**config.mk**
```make
export PLATFORM = asap7
export DESIGN_NAME = pipelined_adder_flat
export DESIGN_NICKNAME = d
export VERILOG_FILES = /design/src/rtl/pipelined_adder_pkg.sv /design/src/rtl/pipelined_adder_if.sv /design/src/rtl/pipelined_adder_stage.sv /design/src/rtl/pipelined_adder.sv /design/src/flat_wrapper.sv
export SDC_FILE = /design/constraint.sdc
export NUM_CORES = 1
export LEC_CHECK = 0
export ABC_AREA = 1
export BUFFER_PORTS_ARGS = -buffer_cell BUFx2_ASAP7_75t_R
export CAP_MARGIN = 20
export CORE_MARGIN = 1
export CORE_UTILIZATION = 60
export CORNER = BC
export CTS_CLUSTER_DIAMETER = 25
export DETAILED_ROUTE_END_ITERATION = 16
export GPL_TIMING_DRIVEN = 0
export PLACE_DENSITY = 0.92
export SLEW_MARGIN = 0
export SYNTH_ARGS = -nofsm -noshare
export SYNTH_HDL_FRONTEND = slang
export SYNTH_SLANG_ARGS = --single-unit
```
**constraint.sdc**
```tcl
# times in ps, capacitances in fF
create_clock -name clk -period 365 [get_ports clk]
set_input_delay 54.75 -clock clk [delete_from_list [all_inputs] [get_ports clk]]
set_output_delay 54.75 -clock clk [all_outputs]
set_load 5 [all_outputs]
```
**src/rtl/pipelined_adder_pkg.sv**
```systemverilog
// pipelined_adder_pkg: shared helpers and types for the pipelined add/subtract unit
package pipelined_adder_pkg;

   typedef enum logic {
      OP_ADD = 1'b0,
      OP_SUB = 1'b1
   } op_e;

   function automatic int chunk_of(input int width, input int stages);
      return width / stages;
   endfunction

   function automatic bit split_ok(input int width, input int stages);
      return stages > 0 && width % stages == 0;
   endfunction

endpackage

```
**src/rtl/pipelined_adder_if.sv**
```systemverilog
// pipelined_adder_if: operand and result valid/ready channels of the adder
interface pipelined_adder_if #(
   parameter int WIDTH = 16
);
   logic             in_valid;
   logic             in_ready;
   logic [WIDTH-1:0] a;
   logic [WIDTH-1:0] b;
   logic             cin;
   logic             sub;
   logic             out_valid;
   logic             out_ready;
   logic [WIDTH-1:0] sum;
   logic             cout;
   logic             ovf;

   modport master (
      output in_valid, a, b, cin, sub, out_ready,
      input  in_ready, out_valid, sum, cout, ovf
   );

   modport slave (
      input  in_valid, a, b, cin, sub, out_ready,
      output in_ready, out_valid, sum, cout, ovf
   );
endinterface

```
**src/rtl/pipelined_adder_stage.sv**
```systemverilog
// pipelined_adder_stage: one registered CHUNK-wide carry slice with its own valid bit
module pipelined_adder_stage #(
   parameter int WIDTH = 16,
   parameter int CHUNK = 4
) (
   input  logic             clk,
   input  logic             rst,
   input  logic             v_in,
   input  logic             nxt,
   output logic             ld,
   output logic             v,
   input  logic [WIDTH-1:0] p_in,
   input  logic [WIDTH-1:0] x_in,
   input  logic             c_in,
   input  logic [1:0]       m_in,
   output logic [WIDTH-1:0] p,
   output logic [WIDTH-1:0] x,
   output logic             c,
   output logic [1:0]       m
);
   // p: unconsumed a bits shifted down, finished sum chunks entering from the top
   // x: unconsumed bx bits shifted down; m: {a_msb, bx_msb} for the overflow flag
   typedef struct packed {
      logic [WIDTH-1:0] p;
      logic [WIDTH-1:0] x;
      logic             c;
      logic [1:0]       m;
   } stage_t;

   stage_t         r, nx;
   logic [CHUNK:0] t;

   assign ld = !v || nxt;
   assign t  = {1'b0, p_in[CHUNK-1:0]} + {1'b0, x_in[CHUNK-1:0]} + {{CHUNK{1'b0}}, c_in};
   assign nx = '{
      p: (p_in >> CHUNK) | (WIDTH'(t[CHUNK-1:0]) << (WIDTH - CHUNK)),
      x: x_in >> CHUNK,
      c: t[CHUNK],
      m: m_in
   };
   assign p = r.p;
   assign x = r.x;
   assign c = r.c;
   assign m = r.m;

   // valid bit follows upstream whenever this slot is free or being drained
   always_ff @(posedge clk or posedge rst) begin
      if (rst) v <= 1'b0;
      else if (ld) v <= v_in;
   end

   // data captured only for a real beat so idle cycles leave the slice quiet
   always_ff @(posedge clk or posedge rst) begin
      if (rst) r <= '0;
      else if (ld && v_in) r <= nx;
   end
endmodule

```
**src/rtl/pipelined_adder.sv**
```systemverilog
// pipelined_adder: chunked carry pipeline add/sub with valid/ready and bubble collapse
module pipelined_adder
   import pipelined_adder_pkg::*;
#(
   parameter int WIDTH  = 16,
   parameter int STAGES = 4
) (
   input logic              clk,
   input logic              rst,
   pipelined_adder_if.slave bus
);
   localparam int CHUNK = chunk_of(WIDTH, STAGES);

   if (!split_ok(WIDTH, STAGES)) begin : g_bad_split
      $error("pipelined_adder: WIDTH must be a multiple of STAGES");
   end

   logic [STAGES:0] v, ld, c;
   logic [WIDTH-1:0] p [STAGES+1];
   logic [WIDTH-1:0] x [STAGES+1];
   logic [1:0]       m [STAGES+1];
   logic             unused_skew;

   assign v[0]       = bus.in_valid;
   assign p[0]       = bus.a;
   assign x[0]       = (bus.sub == OP_SUB) ? ~bus.b : bus.b;
   assign c[0]       = bus.cin ^ bus.sub;
   assign m[0]       = {bus.a[WIDTH-1], x[0][WIDTH-1]};
   assign ld[STAGES] = bus.out_ready;

   for (genvar k = 0; k < STAGES; k++) begin : g_stage
      pipelined_adder_stage #(.WIDTH(WIDTH), .CHUNK(CHUNK)) u_stage (
         .clk  (clk),
         .rst  (rst),
         .v_in (v[k]),
         .nxt  (ld[k+1]),
         .ld   (ld[k]),
         .v    (v[k+1]),
         .p_in (p[k]),
         .x_in (x[k]),
         .c_in (c[k]),
         .m_in (m[k]),
         .p    (p[k+1]),
         .x    (x[k+1]),
         .c    (c[k+1]),
         .m    (m[k+1])
      );
   end

   // every bx bit is consumed by the last slice; what is left is all zero
   assign unused_skew   = ^x[STAGES];
   assign bus.in_ready  = ld[0];
   assign bus.out_valid = v[STAGES];
   assign bus.sum       = p[STAGES];
   assign bus.cout      = c[STAGES];
   assign bus.ovf       = (m[STAGES][1] == m[STAGES][0]) && (p[STAGES][WIDTH-1] != m[STAGES][1]);
endmodule

```
**src/flat_wrapper.sv**
```systemverilog
// flat-port wrapper written by rule: the top's interface ports become plain ports
module pipelined_adder_flat import pipelined_adder_pkg::*;
#(
   parameter int WIDTH  = 16,
   parameter int STAGES = 4
)
  (clk, rst, bus_in_valid, bus_a, bus_b, bus_cin, bus_sub, bus_out_ready, bus_in_ready, bus_out_valid, bus_sum, bus_cout, bus_ovf);
  pipelined_adder_if #(.WIDTH(WIDTH)) bus_i ();
  input logic clk;
  input logic rst;
  input wire logic [$bits(bus_i.in_valid)-1:0] bus_in_valid;
  input wire logic [$bits(bus_i.a)-1:0] bus_a;
  input wire logic [$bits(bus_i.b)-1:0] bus_b;
  input wire logic [$bits(bus_i.cin)-1:0] bus_cin;
  input wire logic [$bits(bus_i.sub)-1:0] bus_sub;
  input wire logic [$bits(bus_i.out_ready)-1:0] bus_out_ready;
  output wire logic [$bits(bus_i.in_ready)-1:0] bus_in_ready;
  output wire logic [$bits(bus_i.out_valid)-1:0] bus_out_valid;
  output wire logic [$bits(bus_i.sum)-1:0] bus_sum;
  output wire logic [$bits(bus_i.cout)-1:0] bus_cout;
  output wire logic [$bits(bus_i.ovf)-1:0] bus_ovf;
  assign bus_i.in_valid = bus_in_valid;
  assign bus_i.a = bus_a;
  assign bus_i.b = bus_b;
  assign bus_i.cin = bus_cin;
  assign bus_i.sub = bus_sub;
  assign bus_i.out_ready = bus_out_ready;
  assign bus_in_ready = bus_i.in_ready;
  assign bus_out_valid = bus_i.out_valid;
  assign bus_sum = bus_i.sum;
  assign bus_cout = bus_i.cout;
  assign bus_ovf = bus_i.ovf;
  pipelined_adder #(.WIDTH(WIDTH), .STAGES(STAGES)) u_core (.clk(clk), .rst(rst), .bus(bus_i));
endmodule
```
Word level (Yosys, flattened, before mapping)
Index checks and enable logic that the tools add are counted.
Storage, ports and cells
  bits in registers: 104
  latch bits: 0
  memory bits (writable): 0
  bits in read-only memories: 0
  bits of input ports: 38
  output and inout bits: 20
  logic and storage cells: 49
  memories kept: 0
Cells by class
  add/subtract/negate cells: 8
  $mul: 0
  divide/modulo/power cells: 0
  order comparisons: 0
  equality and inequality tests: 2
  shifts and indexed selects: 0
  mux-type cells: 1
  bitwise operators: 6
  reduce and logical (&&, ||, !) cells: 13
Operator list (number)
  12-bit by 16-bit bitwise OR with 16-bit output: 4
  4-bit by 4-bit adder with 5-bit output: 4
  5-bit by 1-bit adder with 5-bit output: 4
  16-bit 2-to-1 mux: 1
  16-bit inverter: 1
  1-bit logical AND: 5
  1-bit zero test: 4
  1-bit logical OR: 4
  1-bit == test: 1
  1-bit != test: 1
  1-bit bitwise XOR: 1

Longest topological paths before layout
Gate-level depths: netlist of run 1.
  depth in word-level cells: 6
  mapped depth: 9
  depth with buffers taken out: 8

Cells and area by module
From an unflattened synthesis of run 1, not the netlist that was laid out.
Unflattened totals
  cell total of the unflattened synthesis: 689
  area total of the unflattened synthesis: 97.394 µm²
By module, submodules not included
  pipelined_adder_stage: times used 4, cells each 166, area an instance 23.415 µm², seq. area each 12.131 µm²
  pipelined_adder: times used 1, cells each 25, area an instance 3.732 µm², seq. area each 0.000 µm²

Worst setup path before layout of run 1
OpenSTA, ideal clock, no wires.
  kind: input to register
  from: input port bus_sub
  to: register u_core.g_stage[0].u_stage.r, in the netlist u_core.g_stage[0].u_stage.p[15]
  setup time: 15.0 ps
  arrival: 231.4 ps
  required time: 350.0 ps
  path slack: 118.6 ps
  stages: 9
  buffers on the path: 2
  path through: BUFx3 -> BUFx2 -> XNOR2x2 -> FAx1 -> AND2x2 -> AOI21x1 -> AOI21x1 -> XOR2x2 -> OAI21x1
On the way
  cells in the longest elaborated chain, start to end: 4
  elaborated cells on any way between the ends: 5
  those cells by class: 2 x add/sub; 1 x mux; 2 x bitwise
Ends and longest elaborated chain
  start: declaration: line flat_wrapper.sv:15  | input wire logic [$bits(bus_i.sub)-1:0] bus_sub;
  16-bit 2-to-1 mux: line pipelined_adder.sv:26  | assign x[0] = (bus.sub == OP_SUB) ? ~bus.b : bus.b;
  4-bit by 4-bit adder with 5-bit output: line pipelined_adder_stage.sv:34  | assign t = {1'b0, p_in[CHUNK-1:0]} + {1'b0, x_in[CHUNK-1:0]} + {{CHUNK{1'b0}}, c_in};
  5-bit by 1-bit adder with 5-bit output (*): line pipelined_adder_stage.sv:34
  12-bit by 16-bit bitwise OR with 16-bit output (*): line pipelined_adder_stage.sv:36  | p: (p_in >> CHUNK) | (WIDTH'(t[CHUNK-1:0]) << (WIDTH - CHUNK)),
  end signal: assignment: line pipelined_adder_stage.sv:55  | else if (ld && v_in) r <= nx;
  end: declaration: line pipelined_adder_stage.sv:30  | stage_t r, nx;
Mark *: on every way between the ends. The rest lies on a longest branch, timed or not.
A chain may end at the register's enable or synchronous reset.

Worst setup path in the final report of run 1
  from: register u_core.g_stage[3].u_stage.v
  to: output port bus_in_ready
On the way
  cells in the longest elaborated chain, start to end: 5
Ends and longest elaborated chain
  start: declaration: line pipelined_adder_stage.sv:11  | output logic v,
  start signal: assignment: line pipelined_adder_stage.sv:49  | else if (ld) v <= v_in;
  1-bit zero test: line pipelined_adder_stage.sv:33  | assign ld = !v || nxt;
  1-bit logical OR (4 in series): line pipelined_adder_stage.sv:33
  end: declaration: line flat_wrapper.sv:17  | output wire logic [$bits(bus_i.in_ready)-1:0] bus_in_ready;
No other way between the ends.

==> flow_metrics.tcl, run 1 <==
set metrics [dict create \
    grt_pass1_wl_mm 1.881 \
    path_class "reg -> out" \
    dr_wl_m4_um 131 \
    fin_crit_ps 237.7 \
    rows 39 \
    routed-via-count 4201 \
    core_area_um2 113.7 \
    crit_path_max_fanout 4 \
    clockRootBuffer "BUFx4" \
    grt_max_degree 36 \
    n_antenna_cell 0 \
    cts_max_path_buffers 2 \
    htreeDepth 3 \
    n_fill_cell 533 \
    drtIter0Drc 121 \
    die_area_um2 165.7 \
    p_seq_frac 0.408 \
    cts_buffers 9 \
    synth_cell_types 28 \
    report.power.total_mw 1.714 \
    grtUsageTotal 0.08746 \
    worst_slew_pin_slew_ps 106.0 \
    p_int_mw 1.053 \
    wirelength_mm 1.079 \
    slew_violations 0 \
    swShare 0.3855 \
    fp.dieH_um 12.87 \
    setup_viol 0 \
    grt_pass1_vias 4183 \
    clk_pin_slew_worst_paths_ps 21 \
    cp_slowest_cell "DFFASRHQNx1" \
    syn_area_um2 70.93 \
    synthArstFlopShare 1.000 \
    rsz0062_at_grt "false" \
    ff2ff_path_depth 7 \
    postLayoutSetupSlackWorst_ps 127.3 \
    fin_cells 724 \
    post_cts_resized 0 \
    p_switching_mw 0.6607 \
    wl_m2_um 351 \
    area_delta_synth_final_pct 18.62 \
    cp.depth 3 \
    slowest_delay_ps 57 \
    leakagePower_nw 36.96 \
    place_congestion 0.5161 \
    clock_power_share 0.149 \
    synth_area_per_cell_um2 0.1493 \
    die_x_um 12.87 \
    dp_slack_ps 106.5 \
    tritoncts "done" \
    cp-end-kind "output pin" \
    drive_gt1_frac 0.2059 \
    hold_path.class "in -> reg" \
    synth-main-ff-cell "DFFASRHQNx1" \
    fmax_ghz 4.207 \
    cts_setup_buffers 0 \
    ir_drop_v 0.009565 \
    place_inst 708 \
    cts_sinks 98 \
    p_per_area_mw_per_mm2 20370 \
    fin_crit_sh 0.6513 \
    port_buffers 56 \
    required_ps 310 \
    path_delay_family "flip-flops" \
    fin_skew_ps 3.557 \
    wl_m3_um 568 \
    worstHoldPathCells 2 \
    nets 690 \
    combinationalPowerShare 0.444 \
    drc 0 \
    holdBufCountCts 0 \
    maxCapViolCount 0 \
    start_util 0.6237 \
    crit_chain "OR5x1 > BUFx3 > BUFx2" \
    crit_path_start_kind "flop" \
    ios 58 \
    ys_seq_elements 98 \
    postRouteAntennaNets 0 \
    status "finished clean" \
    slew_headroom 0.6686 \
    yosysSeqAreaShare 0.5237 \
    critical_path_arrival_ps 183 \
    ys.warnings.count 1 \
    hold_viol 0 \
    post-dp-hpwl_um 868.5 \
    holdWs_ps 14.19 \
    dr.pass1.iters 4 \
    clk_latency_ps 49 \
    viasPerCell 5.802 \
    grt_overflow 0 \
    tns_ps 0 \
    synthCells 475 \
    worst-path-buf-inv 2 \
    routedWlPerCell_um 1.490 \
]
registers in the layout, indices dropped and copies added (netlist names):
| signal | cells |
|---|---|
| u_core.g_stage.u_stage.p | 64 |
| u_core.g_stage.u_stage.x | 21 |
| u_core.g_stage.u_stage.m | 5 |
| u_core.g_stage.u_stage.c | 4 |
| u_core.g_stage.u_stage.v | 4 |
synth_stat cells, drive strengths merged (4+ instances only):
library cell / count / share of area
OAI21: 31 / 0.051
XOR2: 11 / 0.025
BUF: 22 / 0.031
DFFASRHQN: 98 / 0.52
NOR2: 68 / 0.084
AOI21: 4 / 0.0066
XNOR2: 15 / 0.034
AO21: 68 / 0.084
FA: 11 / 0.032
NAND2: 35 / 0.044
INV: 96 / 0.059
metrics by stage:
| step | cell area, um^2 | utilization |
|---|---|---|
| 6_report | 84.14 | 0.7399 |
| 5_1_grt | 84.14 | 0.7399 |
| 4_1_cts | 84.14 | 0.7399 |
| 3_5_place_dp | 82.19 | 0.7227 |
| 3_3_place_gp | 81.53 | 0.7169 |
| 2_1_floorplan | 75.17 | - |
final cells by class:
cell class / count / area (um^2) / area share
buffer: 22 / 2.231 / 0.02651
clock buffer: 13 / 1.735 / 0.02062
clock inverter: 3 / 0.2187 / 0.002599
inverter: 96 / 4.214 / 0.05008
multi-input combinational: 258 / 27.31 / 0.3246
sequential: 98 / 37.15 / 0.4415
tap: 78 / 2.274 / 0.02703
tie: 98 / 4.287 / 0.05094
timing repair buffer: 58 / 4.724 / 0.05614
logic make-up after synthesis:
kind of cell	Yosys count	synth area share
compound gates	110	0.1542
xor+xnor	26	0.05879
fa+ha+maj	13	0.03535
buf+inv	118	0.09065
flops	98	0.5237
other cells	1	0.0006166
simple gates	109	0.1367
path summary, 6_finish.rpt:
check | startpoint | end | slack (ps)
worst max-delay path | u_core.g_stage[3].u_stage.v | bus_in_ready | 127
worst min-delay path | bus_out_ready | u_core.g_stage[3].u_stage.v | 14
worst max register to register | u_core.g_stage[0].u_stage.x[0] | u_core.g_stage[1].u_stage.p[15] | 156
worst min register to register | u_core.g_stage[2].u_stage.c | u_core.g_stage[2].u_stage.c | 41
max in group asynchronous | rst | u_core.g_stage[0].u_stage.x[9] | 246
min in group asynchronous | rst | u_core.g_stage[3].u_stage.p[3] | 25
power groups by stage:
| stage | combinational (mW) | sequential (mW) | clock (mW) |
|---|---|---|---|
| detailed placement | 0.761 | 0.710 | 0 |
| finish | 0.761 | 0.698 | 0.255 |
| floorplan | 0.657 | 0.700 | 0 |
| global placement | 0.743 | 0.709 | 0 |
| global route | 0.799 | 0.708 | 0.267 |
| CTS | 0.764 | 0.700 | 0.256 |
layer usage:
metal	part of all wire	global-route usage
M3	0.53	0.1828
M6	0	0
M4	0.12	0.03093
M2	0.33	0.1894
M7	0	0
M5	0.026	0.02720
cells in the final DEF, fill, tap and decap left out:
cell type	instances
NAND2x2	1
AOI22x1	2
BUFx4	9
BUFx6f	1
XOR2x2	11
OA22x2	1
NOR2x1	68
OA211x2	1
TIEHIx1	98
AND3x1	1
INVx2	1
BUFx12f	2
XNOR2x2	15
AO21x1	68
BUFx2	67
INVx1	95
INVx3	3
NAND2x1	34
OR2x2	1
NAND3x1	1
BUFx8	2
DFFASRHQNx1	98
BUFx3	6
FAx1	11
OA21x2	2
AND2x2	2
OAI22x1	1
BUFx16f	2
OR5x1	1
BUFx4f	2
AOI21x1	4
OAI21x1	31
BUFx12	2
MAJx2	2
Note: power is estimated with default switching activity, not from simulation.
==> run 2, diff against run 1 <==
--- a/config.mk
+++ b/config.mk
@@ -9,12 +9,12 @@
 export BUFFER_PORTS_ARGS = -buffer_cell BUFx2_ASAP7_75t_R
 export CAP_MARGIN = 20
 export CORE_MARGIN = 1
-export CORE_UTILIZATION = 60
+export CORE_UTILIZATION = 53
 export CORNER = BC
 export CTS_CLUSTER_DIAMETER = 25
 export DETAILED_ROUTE_END_ITERATION = 16
 export GPL_TIMING_DRIVEN = 0
-export PLACE_DENSITY = 0.92
+export PLACE_DENSITY = 0.86
 export SLEW_MARGIN = 0
 export SYNTH_ARGS = -nofsm -noshare
 export SYNTH_HDL_FRONTEND = slang
==> constraint.sdc (replaced) <==
# times in ps, capacitances in fF
create_clock -name clk -period 210 [get_ports clk]
set_input_delay 31.5 -clock clk [delete_from_list [all_inputs] [get_ports clk]]
set_output_delay 31.5 -clock clk [all_outputs]
set_load 5 [all_outputs]
==> flow_metrics.tcl, run 2 (synthesis gave the netlist of run 1 again) <==
set metrics [dict create \
    p_per_area_mw_per_mm2 34800 \
    clk_pin_slew_worst_paths_ps 21 \
    grt_max_degree 46 \
    nets 727 \
    holdWs_ps 2.374 \
    grtUsageTotal 0.07776 \
    grt_pass1_wl_mm 1.837 \
    hold_path.class "in -> reg" \
    slew_headroom 0.7901 \
    p_int_mw 1.882 \
    report.power.total_mw 3.042 \
    area_delta_synth_final_pct 23.21 \
    combinationalPowerShare 0.446 \
    fp.dieH_um 13.57 \
    fin_skew_ps 3.316 \
    htreeDepth 3 \
    slowest_delay_ps 47 \
    crit_chain "INVx1 > FAx1 > INVx1 > FAx1 > FAx1 > XNOR2x2 > NOR2x1 > AO21x1" \
    routed-via-count 4298 \
    path_class "reg -> reg" \
    drc 0 \
    routedWlPerCell_um 1.421 \
    place_area_um2 82.44 \
    rows 42 \
    cts_max_path_buffers 2 \
    place_inst 714 \
    place_congestion 0.5454 \
    core_area_um2 130.4 \
    slew_violations 0 \
    dp_slack_ps -8.983 \
    crit_path_max_fanout 2 \
    utilization 0.6700 \
    die_x_um 13.57 \
    final_cell_mix "DFFASRHQNx1, TIEHIx1, INVx1, BUFx2" \
    die_area_um2 184.1 \
    path_delay_family "adder cells" \
    clk_latency_ps 49 \
    ios 58 \
    clockRootBuffer "BUFx4" \
    fin_crit_ps 204.6 \
    multi_input_area_um2 27.31 \
    drtIter0Drc 110 \
    final_area_um2 87.39 \
    swShare 0.3812 \
    fin_crit_sh 0.9742 \
    fmax_ghz 4.888 \
    postLayoutSetupSlackWorst_ps 5.422 \
    p_switching_mw 1.159 \
    cpMostUsedCell "FAx1" \
    postRouteAntennaNets 0 \
    cts_buffers 9 \
    ir_drop_v 0.008530 \
    largest_register_ffs 64 \
    n_fill_cell 631 \
    leakagePower_nw 39.35 \
    n_antenna_cell 0 \
    cts_sinks 98 \
    post-dp-hpwl_um 847.8 \
    hold_viol 0 \
    start_util 0.5438 \
    wirelength_mm 1.090 \
    tritoncts "done" \
    setup_viol 0 \
    worst_slew_pin_slew_ps 67.17 \
    critical_path_arrival_ps 241 \
    drive_gt1_frac 0.2489 \
    grt_pass1_vias 4107 \
    port_buffers 56 \
    worst-path-buf-inv 2 \
    required_ps 246 \
    maxCapViolCount 0 \
    clock_power_share 0.157 \
    status "finished clean" \
    cp-end-kind "flop" \
    viasPerCell 5.604 \
    grt_overflow 0 \
    p_seq_frac 0.397 \
    dr.pass1.iters 2 \
    tns_ps 0 \
    fin_cells 767 \
    cp_slowest_cell "DFFASRHQNx1" \
    crit_path_start_kind "flop" \
    seq_area_um2 37.15 \
]
run 2: cell count changes in the layout (fill, tap and decap cells not counted), sizes merged:
| cell | before | now |
|---|---|---|
| BUF | 93 | 130 |
run 2: final timing paths:
check                                          startpoint                         endpoint  slack (ps)  cells past startpoint
hold reg to reg               u_core.g_stage[2].u_stage.c      u_core.g_stage[2].u_stage.c          41                      1
setup / recovery           u_core.g_stage[1].u_stage.x[0]  u_core.g_stage[2].u_stage.p[15]           5                      8
max in group asynchronous                             rst  u_core.g_stage[0].u_stage.p[11]         125                      5
setup reg to reg           u_core.g_stage[1].u_stage.x[0]  u_core.g_stage[2].u_stage.p[15]           5                      8
min in group asynchronous                             rst  u_core.g_stage[3].u_stage.p[12]           4                      3
hold / removal                                   bus_a[9]   u_core.g_stage[0].u_stage.p[5]           2                      4
run 2: worst reg2reg max path, delay by kind of cell (launching register included):
family                   cells  stage delay (ps)
AO/OA/AOI/OAI                1               12
XOR/XNOR                     1               31
adder cells (fa/ha/maj)      3               67
buffers and inverters        2               28
flip-flops                   1               47
AND/OR/NAND/NOR              1                7
run 2: power groups by stage:
stage          clock, mW  sequential, mW  combinational, mW
6_report           0.478            1.21               1.36
5_1_grt            0.503            1.22               1.43
4_1_cts            0.481            1.21               1.34
3_5_place_dp           0            1.24               1.32
3_3_place_gp           0            1.23               1.29
2_1_floorplan          0            1.21               1.14
run 2: area by class of cell:
class	instances	share of cell area
buffer	22	0.02636
timing repair buffer	95	0.08625
tap	84	0.02803
sequential	98	0.4251
tie	98	0.04905
clock inverter	3	0.003337
multi-input combinational	258	0.3125
clock buffer	13	0.02119
inverter	96	0.04821
run 2: what timing repair did:
action | CTS | global route
hold buffers | 14 | 16
gates cloned | 0 | 0
resized for setup | 0 | 1
endpoints found under the setup margin | 1 | 3
endpoints found under the hold margin | 32 | 16
setup buffers | 2 | 5
pin swaps | 0 | 3
run 2: metal layers:
layer / wire length, um / track usage
M6: 0 / 0
M3: 561 / 0.1554
M4: 102 / 0.02900
M7: 0 / 0
M5: 33 / 0.02572
M2: 391 / 0.1738
==> run 3, diff against run 2 <==
--- a/config.mk
+++ b/config.mk
@@ -8,6 +8,7 @@
 export ABC_AREA = 1
 export BUFFER_PORTS_ARGS = -buffer_cell BUFx2_ASAP7_75t_R
 export CAP_MARGIN = 20
+export CORE_ASPECT_RATIO = 0.5
 export CORE_MARGIN = 1
 export CORE_UTILIZATION = 53
 export CORNER = BC
==> flow_metrics.tcl, run 3 (synthesis gave the netlist of run 1 again) <==
set metrics [dict create \
    start_util 0.5370 \
    status "finished clean" \
    timing.rr.start "u_core.g_stage[1].u_stage.x[0]" \
    n_fill_cell 629 \
    dp_slack_ps -9.943 \
    cts_sinks 98 \
    die_x_um 18.36 \
    timing.rr.end "u_core.g_stage[2].u_stage.p[15]" \
    clockRootBuffer "BUFx4" \
    crit_end "bus_in_ready" \
    worst-path-buf-inv 2 \
    n_antenna_cell 0 \
    post_cts_resized 0 \
    routedWlPerCell_um 1.555 \
    hold_viol 0 \
    crit_path_max_fanout 4 \
    fp.dieH_um 10.18 \
    grtUsageTotal 0.07859 \
    fmax_ghz 4.935 \
    ios 58 \
    critical_path_arrival_ps 171 \
    rsz0062_at_grt "false" \
    required_ps 179 \
    area_delta_synth_final_pct 20.41 \
    gr-usage-m2 0.1861 \
    ir_drop_v 0.01248 \
    cts_max_path_buffers 2 \
    use_m4 0.02608 \
    final_cell_mix "DFFASRHQNx1, TIEHIx1, INVx1" \
    dr.pass1.iters 3 \
    worst_slew_pin_slew_ps 68.83 \
    largest_register_ffs 64 \
    slowest_delay_ps 48 \
    setup_viol 0 \
    cp_slowest_cell "DFFASRHQNx1" \
    viasPerCell 6.088 \
    tritoncts "done" \
    utilization 0.6466 \
    grt_overflow 0 \
    seq_area_um2 37.15 \
    m3_usage 0.1552 \
    busiest_layer "M2" \
    startpoint "u_core.g_stage[0].u_stage.v" \
    crit_path_start_kind "flop" \
    fin_crit_ps 202.6 \
    cts_buffers 9 \
    path_class "reg -> out" \
    core_area_um2 132.1 \
    path_delay_family "flip-flops" \
    clk_latency_ps 49 \
    fin_crit_sh 0.9649 \
    postRouteAntennaNets 0 \
    post-dp-hpwl_um 873.7 \
    fin_skew_ps 3.606 \
    p_per_area_mw_per_mm2 35390 \
    report.power.total_mw 3.022 \
    leakagePower_nw 38.24 \
    cp-end-kind "output pin" \
    grt_pass1_vias 4186 \
    drc 0 \
    nets 712 \
    maxCapViolCount 0 \
    ff2ff_path_depth 8 \
    drive_gt1_frac 0.2320 \
    slew_headroom 0.7849 \
    place_congestion 0.5511 \
    hold_path.class "in -> reg" \
    die_area_um2 186.9 \
    grt_pass1_wl_mm 1.888 \
    rrSetupSlack_ps 10 \
    grt_max_degree 43 \
    cp.depth 3 \
    slew_violations 0 \
    port_buffers 56 \
    htreeDepth 3 \
    multi_input_area_um2 27.31 \
    postLayoutSetupSlackWorst_ps 7.369 \
    drtIter0Drc 106 \
    routed-via-count 4432 \
    rows 30 \
    wirelength_mm 1.132 \
    clk_pin_slew_worst_paths_ps 20 \
    crit_chain "OR5x1 > BUFx3 > BUFx2" \
]
run 3: cell types whose count changed in the layout (fill, tap and decap cells not counted):
cell / previous run / this run
BUFx12: 4 / 2
BUFx2: 95 / 84
BUFx3: 14 / 11
BUFx8: 0 / 2
INVx5: 2 / 1
run 3: cell type report:
class,count,share of cell area
tie,98,0.05019
clock inverter,2,0.002219
inverter,96,0.04933
buffer,22,0.02697
sequential,98,0.4350
timing repair buffer,80,0.07494
clock buffer,14,0.02117
multi-input combinational,258,0.3197
tap,60,0.02048
run 3: tightest hold or removal path, cell delays in order:
cell and delay, ps:
BUFx2 10, XNOR2x2 16, OAI21x1 6
run 3: how the worst min path moves through the flow:
stage,from,endpoint,slack (ps),cells after the start
after floorplan,bus_out_ready,u_core.g_stage[3].u_stage.v,27,1
after global placement,u_core.g_stage[2].u_stage.c,u_core.g_stage[2].u_stage.c,40,1
after detailed placement,u_core.g_stage[2].u_stage.c,u_core.g_stage[2].u_stage.c,40,1
after CTS,bus_out_ready,u_core.g_stage[3].u_stage.v,0.2,3
after global routing,bus_b[8],u_core.g_stage[0].u_stage.x[4],0.5,3
final,bus_b[5],u_core.g_stage[0].u_stage.x[1],2,3
run 3: per-layer routing:
metal	wire length, um	share of wire	up-vias
M1	-	-	1687
M6	0	0	0
M4	132	0.12	38
M2	425	0.38	2418
M7	0	0	-
M3	541	0.48	289
M5	31	0.027	0
run 3: where the power goes:
part           switching (mW)  internal, mW  leakage (nW)
registers               0.190          1.02          11.2
logic                   0.743         0.618          25.4
clock network           0.230         0.222          1.64
total                    1.16          1.86          38.2
run 3: repair_timing:
action / in CTS / in global routing
hold buffers: 14 / 3
setup endpoints to repair: 1 / 2
pin swaps: 0 / 3
endpoints found under the hold margin: 29 / 3
setup buffers: 2 / 3
run 3: metrics by stage:
step	instances	setup TNS (ps)	instance area, um^2	hold slack [ps]
final	728	0	85.41	2.186
after detailed placement	690	-19.51	81.74	39.91
after global routing	728	0	85.41	0.5364
after floorplan	572	0	75.26	27.16
after global placement	688	-11.33	81.09	39.53
after CTS	722	0	84.93	0.2011
